--- src/rtl/sync_fifo.sv ---
// sync_fifo: single-clock first-in/first-out buffer for decoupling producer
// and consumer logic within one clock domain.
//
// Parameters:
//   BUS_WIDTH  - data word width in bits
//   DEPTH_LOG2 - log2 of storage depth (depth = 2**DEPTH_LOG2 words)
//
// Ports:
//   clk       - clock, all state updates on the rising edge
//   rst_n     - synchronous active-low reset
//   datain    - write data, sampled on an accepted write
//   wr        - write request (accepted when not full)
//   rd        - read request (accepted when not empty)
//   dataout   - registered read data, holds when no read is accepted
//   full      - occupancy == depth
//   empty_n   - occupancy != 0
//   overflow  - sticky: write attempted while full   (SYNC_FIFO_ERR_EN only)
//   underflow - sticky: read attempted while empty   (SYNC_FIFO_ERR_EN only)
//
// Build option: define SYNC_FIFO_ERR_EN to add the overflow/underflow flags.

module sync_fifo #(
  parameter int unsigned BUS_WIDTH  = 16,
  parameter int unsigned DEPTH_LOG2 = 2
) (
  input  logic                 clk,
  input  logic                 rst_n,
  input  logic [BUS_WIDTH-1:0] datain,
  input  logic                 wr,
  input  logic                 rd,
  output logic [BUS_WIDTH-1:0] dataout,
  output logic                 full,
`ifdef SYNC_FIFO_ERR_EN
  output logic                 empty_n,
  output logic                 overflow,
  output logic                 underflow
`else
  output logic                 empty_n
`endif
);

  localparam int unsigned DEPTH = 1 << DEPTH_LOG2;
  // Count value at which the buffer is full: MSB set, rest clear.
  localparam logic [DEPTH_LOG2:0] C_FULL = {1'b1, {DEPTH_LOG2{1'b0}}};

  logic [BUS_WIDTH-1:0]  r_mem [DEPTH];
  logic [DEPTH_LOG2-1:0] r_wr_ptr;
  logic [DEPTH_LOG2-1:0] r_rd_ptr;
  logic [DEPTH_LOG2:0]   r_count;
  logic [BUS_WIDTH-1:0]  r_dataout;

  logic w_full;
  logic w_empty_n;
  logic w_wr_acc;
  logic w_rd_acc;

  // Flags decode the registered count only, so admission never depends on
  // same-cycle activity: no write into a full buffer even if a read is
  // accepted, no read-through of a word being written into an empty one.
  assign w_full    = (r_count == C_FULL);
  assign w_empty_n = (r_count != '0);
  assign w_wr_acc  = wr && !w_full;
  assign w_rd_acc  = rd && w_empty_n;

  assign full    = w_full;
  assign empty_n = w_empty_n;
  assign dataout = r_dataout;

  // Storage is intentionally not reset.
  always_ff @(posedge clk) begin
    if (rst_n && w_wr_acc) begin
      r_mem[r_wr_ptr] <= datain;
    end
  end

  always_ff @(posedge clk) begin
    if (!rst_n) begin
      r_wr_ptr  <= '0;
      r_rd_ptr  <= '0;
      r_count   <= '0;
      r_dataout <= '0;
    end else begin
      if (w_wr_acc) begin
        r_wr_ptr <= r_wr_ptr + DEPTH_LOG2'(1);
      end
      if (w_rd_acc) begin
        r_rd_ptr  <= r_rd_ptr + DEPTH_LOG2'(1);
        r_dataout <= r_mem[r_rd_ptr];
      end
      case ({w_wr_acc, w_rd_acc})
        2'b10:   r_count <= r_count + (DEPTH_LOG2 + 1)'(1);
        2'b01:   r_count <= r_count - (DEPTH_LOG2 + 1)'(1);
        default: r_count <= r_count;
      endcase
    end
  end

`ifdef SYNC_FIFO_ERR_EN
  logic r_overflow;
  logic r_underflow;

  always_ff @(posedge clk) begin
    if (!rst_n) begin
      r_overflow  <= 1'b0;
      r_underflow <= 1'b0;
    end else begin
      if (wr && w_full) begin
        r_overflow <= 1'b1;
      end
      if (rd && !w_empty_n) begin
        r_underflow <= 1'b1;
      end
    end
  end

  assign overflow  = r_overflow;
  assign underflow = r_underflow;
`endif

endmodule

--- config.mk ---
export PLATFORM = asap7
export DESIGN_NAME = sync_fifo
export DESIGN_NICKNAME = d
export VERILOG_FILES = /design/src/rtl/sync_fifo.sv
export SDC_FILE = /design/constraint.sdc
export NUM_CORES = 1
export LEC_CHECK = 0
export ABC_CLOCK_PERIOD_IN_PS = 471
export BUFFER_PORTS_ARGS = -buffer_cell BUFx3_ASAP7_75t_R
export CAP_MARGIN = 20
export CORE_UTILIZATION = 60
export CORNER = WC
export DETAILED_ROUTE_END_ITERATION = 8
export GPL_TIMING_DRIVEN = 1
export PLACE_DENSITY = 0.8
export SYNTH_ARGS = -nofsm -noshare
export SYNTH_HDL_FRONTEND = slang
export SYNTH_SLANG_ARGS = --single-unit
--- constraint.sdc ---
# times in ps, capacitances in fF
create_clock -name clk -period 471 [get_ports clk]
set_input_delay 70.65 -clock clk [delete_from_list [all_inputs] [get_ports clk]]
set_output_delay 70.65 -clock clk [all_outputs]
set_load 1 [all_outputs]
==> impl_metrics.csv, run 1 <==
group,metric,value,unit
setup_path,path_class,"reg -> out",
cells_and_area,final_layout_size_suffix_gt1_share,32.34,%
sta,maxSlewViolCount,0,
sta,rsz0062_at_grt,"false",
setup_path,startpoint,"r_count[0]$_SDFFE_PN0P_",
cells_and_area,syn2layout_area_growth,9.634,%
synthesis,synth_commonest_cells,"87 x DFFHQNx1, 56 x AND3x1, 56 x INVx1, 51 x AO21x1",
synthesis,synthCells,457,
routing,ant_nets,0,
floorplanning,start_util,61.00,%
sta,worstMarginPinSlew,183.3,ps
power,p_sw_share,26.56,%
power,finalPower,0.4794,mW
synthesis,synth-main-ff-cell,"DFFHQNx1",
placement,portBuffers,37,
routing,routed_wl,992,um
setup_path,slowest_stage,"DFFHQNx1",
sta,relSlewSlack,42.71,%
floorplanning,pin_count,38,
floorplanning,core,95.00,um^2
flow_run,cap_violations,0,
setup_path,cp_top_family,"buffers and inverters",
global_route,grt_first_pass_wirelength,1.630,mm
synthesis,synth.most_common_cell,"DFFHQNx1",
routing,detail_route.iter0.violations,129,
cts,max-clock-path-buffers,2,
setup_path,critPathRequiredTime,400,ps
power,p_int,0.3513,mW
global_route,grt_pass1_vias,3544,
synthesis,async_flop_share,0,%
synthesis,syn_avg_cell_area,0.1268,um^2
cts,clk_pin_slew_worst_paths,63,ps
cts,numCtsBuffers,9,
power,switchingPower,0.1274,mW
sta,setup_tns,0,ps
setup_path,critPathBufInv,3,
cells_and_area,diodes,0,
cts,clk_latency,100,ps
setup_path,arrival,376,ps
sta,hold_viol,0,
placement,routabilityCongestion,0.5512,
synthesis,yosysWarnings,1,
setup_path,r2r_start,"r_count[1]$_SDFFE_PN0P_",
worst_hold_path,worstHoldPathType,"in -> reg",
power,pwr-share-seq,53.8,%
cts,cts_root_buf,"BUFx2",
cells_and_area,nets,517,
synthesis,synthDominantCellAreaShare,43.77,%
floorplanning,die_y,11.83,um
power,vdd_ir_drop_max,2.686,mV
cts,clkSinkCount,87,
global_route,grt-ovfl-total,0,
floorplanning,die_area,139.9,um^2
synthesis,synth-seq-cells,87,
placement,dp_hpwl,649.5,um
setup_path,critPathLaunchType,"flop",
sta,finalCritPeriodShare,94.86,%
worst_hold_path,hp-start,"rst_n",
cts,cts_tree,"done",
power,combPwrFrac,24.9,%
setup_path,end_kind,"primary output",
synthesis,ys_types,25,
routing,via_per_inst,6.862,
global_route,grt_usage,9.096,%
setup_path,cp_max_fo,20,
setup_path,slowest_delay,93,ps
synthesis,yosysTopAreaCell,"DFFHQNx1",
sta,skew,10.28,ps
synthesis,seq_area_frac_synth,43.77,%
synthesis,syn_nets,477,
routing,drc,0,
synthesis,synth_area,57.96,um^2
sta,fmax,2238,MHz
synthesis,ys_top_cells_by_area,"DFFHQNx1 44%, AND3x1 8.5%, AO21x1 7.7%, OA211x2 7.0%, NAND2x1 5.3%",
sta,period_minus_slack,446.8,ps
floorplanning,die_x,11.83,um
sta,setup_viol,0,
global_route,grt_max_degree,67,
power,p_leak,766.6,nW
power,powerDensity,7545,nW/um^2
power,clkPwrFrac,21.3,%
cts,cts_htree_levels,3,
floorplanning,rows,36,
status,status,"finished, final reports clean",
setup_path,crit_path_cell_trace,"BUFx2 -> AND3x2 -> INVx3 -> BUFx3",
routing,first_pass_iters,4,
routing,vias,3932,
routing,avgRoutedWirePerCell,1.731,um
==> cell usage in the layout, fill, tap and decap left out <==
master	Yosys	final
DFFHQNx1	87	85
INVx1	56	56
AND3x1	56	56
AO21x1	51	51
BUFx3	4	38
OA211x2	35	35
NAND2x1	35	35
BUFx2	15	33
NOR2x1	32	32
AO21x2	29	29
OR3x1	19	19
NAND2x2	4	4
OA21x2	4	4
AND2x2	3	3
INVx3	0	2
XNOR2x2	2	2
BUFx4f	4	2
BUFx6f	12	2
AND3x2	1	1
INVx2	2	1
OAI21x1	1	1
OR2x2	1	1
NOR3x1	1	1
AOI21x1	1	1
AO22x1	1	1
AOI22x1	1	1
BUFx10	0	1
BUFx24	0	1
BUFx5	0	1
DFFHQNx2	0	1
DFFHQNx3	0	1
==> cell type report <==
class / count / area [um^2]
clock buffer: 14 / 1.604
sequential: 87 / 25.41
fill: 513 / 31.46
multi-input combinational: 277 / 26.36
timing repair buffer: 64 / 5.409
clock inverter: 1 / 0.07290
inverter: 58 / 2.581
tap: 72 / 2.100
==> path summary, 6_finish.rpt <==
check                                   to  slack [ps]  cells after the start
hold reg to reg      r_mem[3][0]$_DFFE_PP_          95                      2
setup reg to reg     r_mem[1][4]$_DFFE_PP_          38                      5
setup / recovery                   empty_n          24                      4
hold / removal    r_wr_ptr[0]$_SDFFE_PN0P_          17                      3
==> worst register-to-register path, stage delays in order, from the launching register on <==
cell and delay, ps:
DFFHQNx1 128, NAND2x2 46, OA211x2 81, BUFx3 77, AND3x1 52, AO21x2 25
==> power by group through the flow <==
stage	sequential (mW)	combinational, mW	clock [mW]
3_3_place_gp	0.265	0.115	0
3_5_place_dp	0.265	0.116	0
6_report	0.258	0.119	0.102
2_1_floorplan	0.263	0.103	0
4_1_cts	0.258	0.119	0.102
5_1_grt	0.260	0.126	0.108
==> what timing repair did <==
action | in CTS | in global routing
setup endpoints to repair | 1 | 1
hold buffers | 17 | 0
setup buffers | 1 | 0
hold endpoints to repair | 32 | 0
gates resized for setup | 1 | 1
==> sequential cells by signal, indices dropped and copies added (netlist names) <==
name / cells
r_mem: 64
r_rd_ptr: 2
r_wr_ptr: 2
dataout: 16
r_count: 3
==> cell families (layout without fill, tap and decap cells) <==
group	count (synthesis)	in the layout	share of synthesized area, %
flip-flops	87	87	43.77
XOR/XNOR	2	2	0.5535
AND/OR/NAND/NOR	152	152	23.50
AO/OA/AOI/OAI	123	123	21.43
buffers and inverters	93	137	10.74
==> per-layer routing <==
metal,track usage [%],vias to the layer above,routed length (um)
M1,-,1597,-
M2,22.26,2081,417
M3,16.79,228,434
M4,2.355,26,109
M5,3.404,0,30
M6,0,0,0
M7,0,-,0
==> per-stage QoR <==
step / hold slack (ps) / area, um^2 / worst slack [ps] / util (%) / std cells
finish: 16.67 / 63.54 / 24.21 / 66.88 / 573
global route: 7.412 / 63.54 / 2.423 / 66.88 / 573
CTS: 12.75 / 63.53 / 5.723 / 66.87 / 573
detailed placement: 97.13 / 60.59 / 56.25 / 63.78 / 541
global placement: 96.35 / 60.59 / 64.90 / 63.78 / 541
floorplan: 73.51 / 57.96 / 117.9 / - / 457
Power figures use the tool's default switching activity.
==> run 2: changes to the inputs <==
--- a/config.mk
+++ b/config.mk
@@ -8,11 +8,13 @@
 export ABC_CLOCK_PERIOD_IN_PS = 471
 export BUFFER_PORTS_ARGS = -buffer_cell BUFx3_ASAP7_75t_R
 export CAP_MARGIN = 20
-export CORE_UTILIZATION = 60
+export CELL_PAD_IN_SITES_DETAIL_PLACEMENT = 1
+export CELL_PAD_IN_SITES_GLOBAL_PLACEMENT = 2
+export CORE_UTILIZATION = 39
 export CORNER = WC
 export DETAILED_ROUTE_END_ITERATION = 8
 export GPL_TIMING_DRIVEN = 1
-export PLACE_DENSITY = 0.8
+export PLACE_DENSITY = 0.79
 export SYNTH_ARGS = -nofsm -noshare
 export SYNTH_HDL_FRONTEND = slang
 export SYNTH_SLANG_ARGS = --single-unit
==> run 2 against run 1 <==
Via count increased by 0.43%. Register-to-register slack better by 11 ps. Core utilization is 23 points lower. Cell count rose by 1.2%. First-iteration DRC count is 14% lower. Largest power group unchanged. Highest routed layer unchanged.
==> impl_metrics.csv, run 2 (synthesis gave the netlist of run 1 again) <==
group,metric,value,unit
sta,worstMarginPinSlew,181.6,ps
flow_run,cap_violations,0,
routing,vias,3949,
sta,setup_viol,0,
sta,relSlewSlack,43.24,%
sta,hold_viol,0,
setup_path,critPathRequiredTime,400,ps
setup_path,r2r_slack,50,ps
cells_and_area,nets,508,
cts,cts_root_buf,"BUFx4",
worst_hold_path,holdPathStages,2,
cells_and_area,largest_reg_flops,64,
routing,ant_nets,0,
cts,clkSinkCount,87,
setup_path,end_kind,"primary output",
floorplanning,pin_count,38,
routing,routed_wl,1.183,mm
setup_path,arrival,368,ps
sta,period_minus_slack,438.5,ps
setup_path,timing.rr.end,"dataout[7]$_SDFFE_PN0P_",
cells_and_area,fillers,964,
status,status,"finished, final reports clean",
cts,max-clock-path-buffers,2,
cells_and_area,syn2layout_area_growth,9.106,%
placement,dp_hpwl,782.8,um
floorplanning,die_x,14.19,um
routing,first_pass_iters,3,
cells_and_area,diodes,0,
worst_hold_path,hp-start,"datain[15]",
placement,portBuffers,37,
setup_path,critPathLaunchType,"flop",
cts,cts_tree,"done",
routing,avgRoutedWirePerCell,2.040,um
floorplanning,die_area,201.4,um^2
sta,maxSlewViolCount,0,
setup_path,slowest_stage,"DFFHQNx1",
global_route,grt_max_degree,29,
setup_path,crit_path_cell_trace,"BUFx2 -> AND3x2 -> INVx3 -> BUFx3",
routing,via_per_inst,6.809,
sta,finalCritPeriodShare,93.10,%
sta,setup_tns,0,ps
routing,drc,0,
worst_hold_path,worstHoldPathType,"in -> reg",
routing,detail_route.iter0.violations,111,
setup_path,slowest_delay,86,ps
floorplanning,die_y,14.19,um
floorplanning,start_util,40.15,%
cells_and_area,final-seq-area,25.41,um^2
cells_and_area,layout_common_cells,"85 x DFFHQNx1, 56 x INVx1, 56 x AND3x1",
cts,numCtsBuffers,9,
setup_path,path_class,"reg -> out",
cells_and_area,final_common_cell,"DFFHQNx1",
sta,rsz0062_at_grt,"false",
floorplanning,rows,44,
global_route,grt_usage,7.593,%
setup_path,r2r_start,"r_count[0]$_SDFFE_PN0P_",
setup_path,cp_max_fo,20,
sta,skew,5.350,ps
power,powerDensity,7516,nW/um^2
global_route,grt_pass1_vias,3706,
cells_and_area,max_flop_register,"r_mem",
global_route,grt_first_pass_wirelength,1.869,mm
cts,cts_htree_levels,3,
power,p_leak,756.8,nW
cells_and_area,final_layout_size_suffix_gt1_share,31.10,%
placement,post-place-ws,70.33,ps
cells_and_area,multiInputGateArea,26.36,um^2
cts,clk_pin_slew_worst_paths,38,ps
cts,clk_latency,94,ps
placement,routabilityCongestion,0.5232,
global_route,grt-ovfl-total,0,
setup_path,reg2regPathDepth,6,
sta,fmax,2280,MHz
floorplanning,core,144.3,um^2
power,vdd_ir_drop_max,1.605,mV
sta,timing.final.ws_setup,32.49,ps
worst_hold_path,holdPathEnd,"r_mem[2][15]$_DFFE_PP_",
-- run 2: cell types whose count changed in the layout (fill, tap and decap cells not counted), sizes merged --
cell / before / now
BUF: 78 / 70
INV: 59 / 58
-- run 2: final cells by class --
class | count | area share, %
Clock buffer | 15 | 2.421
Inverter | 58 | 4.081
Multi-Input combinational cell | 277 | 41.69
Sequential cell | 87 | 40.19
Tap cell | 88 | 4.058
Timing Repair Buffer | 55 | 7.563
-- run 2: what timing repair did --
action / 4_1_cts / 5_1_grt
setup buffers: 0 / 1
gates cloned: 0 / 0
gates resized for setup: 1 / 1
setup endpoints to repair: 1 / 1
hold buffers: 0 / 5
endpoints found under the hold margin: 0 / 6
-- run 2: worst max-delay path: cells and delay by family, from the launching register on --
kind,cells,cell delay (ps)
AND/OR/NAND/NOR,1,55
buffers and inverters,3,132
flip-flops,1,86
-- run 2: how the worst max path moves through the flow --
stage | slack [ps] | end | startpoint
floorplan | 118 | r_mem[3][10]$_DFFE_PP_ | r_count[1]$_SDFFE_PN0P_
global placement | 75 | empty_n | r_count[0]$_SDFFE_PN0P_
detailed placement | 70 | r_mem[3][8]$_DFFE_PP_ | r_count[1]$_SDFFE_PN0P_
CTS | 9 | empty_n | r_count[0]$_SDFFE_PN0P_
global route | 13 | empty_n | r_count[0]$_SDFFE_PN0P_
finish | 32 | empty_n | r_count[0]$_SDFFE_PN0P_
-- run 2: stage by stage --
| step | hold slack (ps) | std cells | area, um^2 | utilization [%] | power, mW |
|---|---|---|---|---|---|
| floorplan | 73.51 | 457 | 57.96 | - | 0.3664 |
| global placement | 96.56 | 560 | 61.31 | 42.47 | 0.3821 |
| detailed placement | 97.77 | 560 | 61.31 | 42.47 | 0.3838 |
| CTS | 2.786 | 574 | 62.78 | 43.49 | 0.4773 |
| global route | 0.004732 | 580 | 63.23 | 43.81 | 0.4924 |
| finish | 7.884 | 580 | 63.23 | 43.81 | 0.4753 |
-- run 2: metal layers --
metal | GRT usage (%) | vias to the layer above | wire length [um] | share of wire, %
M1 | - | 1579 | - | -
M2 | 18.19 | 2196 | 523 | 44
M3 | 14.24 | 147 | 545 | 46
M4 | 1.804 | 27 | 80 | 6.8
M5 | 2.886 | 0 | 34 | 2.9
M6 | 0 | 0 | 0 | 0
M7 | 0 | - | 0 | 0
-- run 2: report_power, final --
| group | switching (mW) | internal [mW] | leakage, nW |
|---|---|---|---|
| clock network | 0.0548 | 0.0433 | 24.8 |
| logic | 0.0499 | 0.0676 | 479 |
| registers | 0.0226 | 0.236 | 253 |
| total | 0.127 | 0.347 | 757 |
==> run 3: changes to the inputs <==
--- a/config.mk
+++ b/config.mk
@@ -10,6 +10,7 @@
 export CAP_MARGIN = 20
 export CELL_PAD_IN_SITES_DETAIL_PLACEMENT = 1
 export CELL_PAD_IN_SITES_GLOBAL_PLACEMENT = 2
+export CORE_ASPECT_RATIO = 0.8
 export CORE_UTILIZATION = 39
 export CORNER = WC
 export DETAILED_ROUTE_END_ITERATION = 8
==> run 3 against run 2 <==
Sequential share of layout area is 1.1 points lower. Combinational power hardly changed. Global-route usage shrank 0.18 points. Clock-buffer cell count is 3 lower. Setup slack got worse by 4.8 ps. Routed wire length is essentially flat. Sequential cell count stayed put. Cell count is 1.4% higher. Worst hold slack improved by 17 ps. Sequential power about the same.
==> impl_metrics.csv, run 3 (synthesis gave the netlist of run 1 again) <==
group,metric,value,unit
status,status,"finished, final reports clean",
cells_and_area,multiInputGateArea,26.36,um^2
floorplanning,start_util,39.59,%
placement,post-place-ws,65.53,ps
placement,placed_area,61.29,um^2
global_route,grt_first_pass_wirelength,1.867,mm
cells_and_area,max_flop_register,"r_mem",
global_route,grt_pass1_vias,3695,
routing,drc,0,
sta,setup_viol,0,
cells_and_area,syn2layout_area_growth,11.97,%
power,powerDensity,7872,nW/um^2
cells_and_area,fin_util,44.33,%
routing,ant_nets,0,
placement,dp_hpwl,788.7,um
sta,whs,24.75,ps
power,finalPower,0.5109,mW
power,vdd_ir_drop_max,2.491,mV
cells_and_area,design_area,64.90,um^2
placement,portBuffers,37,
setup_path,critPathRequiredTime,400,ps
setup_path,arrival,373,ps
cts,cts_tree,"done",
sta,fmax,2256,MHz
floorplanning,die_area,201.7,um^2
worst_hold_path,worstHoldPathType,"in -> reg",
cts,cts_root_buf,"BUFx4",
cts,clkSinkCount,87,
cells_and_area,final_common_cell,"DFFHQNx1",
floorplanning,die_y,12.90,um
routing,vias,3971,
routing,routed_wl,1.182,mm
cts,cts_htree_levels,3,
routing,detail_route.iter0.violations,116,
sta,finalCritPeriodShare,94.11,%
floorplanning,pin_count,38,
routing,via_per_inst,6.753,
cells_and_area,diodes,0,
placement,routabilityCongestion,0.5453,
global_route,grt_max_degree,24,
flow_run,cap_violations,0,
global_route,grt_usage,7.408,%
sta,rsz0062_at_grt,"false",
cells_and_area,layout_common_cells,"86 x DFFHQNx1, 56 x INVx1, 56 x AND3x1",
setup_path,slowest_delay,88,ps
sta,relSlewSlack,40.87,%
routing,first_pass_iters,4,
sta,worstMarginPinSlew,189.2,ps
cts,max-clock-path-buffers,2,
sta,setup_tns,0,ps
floorplanning,core,146.4,um^2
sta,skew,6.907,ps
placement,dp.cells,555,
floorplanning,rows,40,
sta,timing.final.ws_setup,27.72,ps
sta,hold_viol,0,
sta,maxSlewViolCount,0,
routing,avgRoutedWirePerCell,2.010,um
cts,clk_latency,97,ps
cells_and_area,fin_cells,588,
power,p_leak,791.1,nW
cells_and_area,fillers,968,
setup_path,end_kind,"primary output",
global_route,grt-ovfl-total,0,
cts,clk_pin_slew_worst_paths,42,ps
setup_path,crit_path_cell_trace,"BUFx2 -> AND3x2 -> INVx3 -> BUFx3",
cells_and_area,largest_reg_flops,64,
setup_path,cp_max_fo,20,
cells_and_area,nets,523,
cells_and_area,final_layout_size_suffix_gt1_share,33.07,%
floorplanning,die_x,15.63,um
setup_path,slowest_stage,"DFFHQNx1",
sta,period_minus_slack,443.3,ps
cells_and_area,final-seq-area,25.40,um^2
cts,numCtsBuffers,9,
setup_path,path_class,"reg -> out",
setup_path,critPathLaunchType,"flop",
==> run 3: cell count changes in the layout (fill, tap and decap cells not counted) <==
cell and change:
BUFx2 +11, BUFx24 +2, INVx3 +2, INVx5 +2, BUFx4f -1, DFFHQNx1 +1, DFFHQNx2 -1
==> run 3: report_power, final <==
group          switching [mW]  internal, mW
clock network          0.0617        0.0708
logic                  0.0500        0.0689
registers              0.0226         0.236
==> run 3: area by class of cell <==
class	instances	share of cell area [%]
Clock buffer	12	3.078
Clock inverter	4	0.5392
Inverter	58	3.977
Multi-Input combinational cell	277	40.62
Sequential cell	87	39.14
Tap cell	80	3.595
Timing Repair Buffer	70	9.054
==> run 3: path summary, 6_finish.rpt <==
kind	startpoint	to	slack (ps)	cells after the start
worst max-delay path	r_count[0]$_SDFFE_PN0P_	empty_n	28	4
worst min-delay path	rst_n	r_wr_ptr[0]$_SDFFE_PN0P_	25	3
worst max register to register	r_count[0]$_SDFFE_PN0P_	dataout[9]$_SDFFE_PN0P_	42	6
worst min register to register	r_mem[3][0]$_DFFE_PP_	r_mem[3][0]$_DFFE_PP_	98	2
==> run 3: per-layer routing <==
layer | track usage (%) | vias up | wire length [um]
M3 | 13.14 | 153 | 516
M6 | 0 | 0 | 0
M4 | 2.491 | 22 | 80
M5 | 1.905 | 0 | 22
M1 | - | 1610 | -
M2 | 18.90 | 2186 | 562
M7 | 0 | - | 0
==> run 3: critical path, delay by kind of cell (launching register included) <==
kind	cells	cell delay (ps)
buffers and inverters	3	129
DFF	1	88
and+or+nand+nor	1	56
==> run 3: repair_timing <==
item,4_1_cts,5_1_grt
hold buffers,5,12
hold endpoints to repair,7,22
setup buffers,0,1
endpoints found under the setup margin,1,1
cloned,0,0
resized for setup,1,0
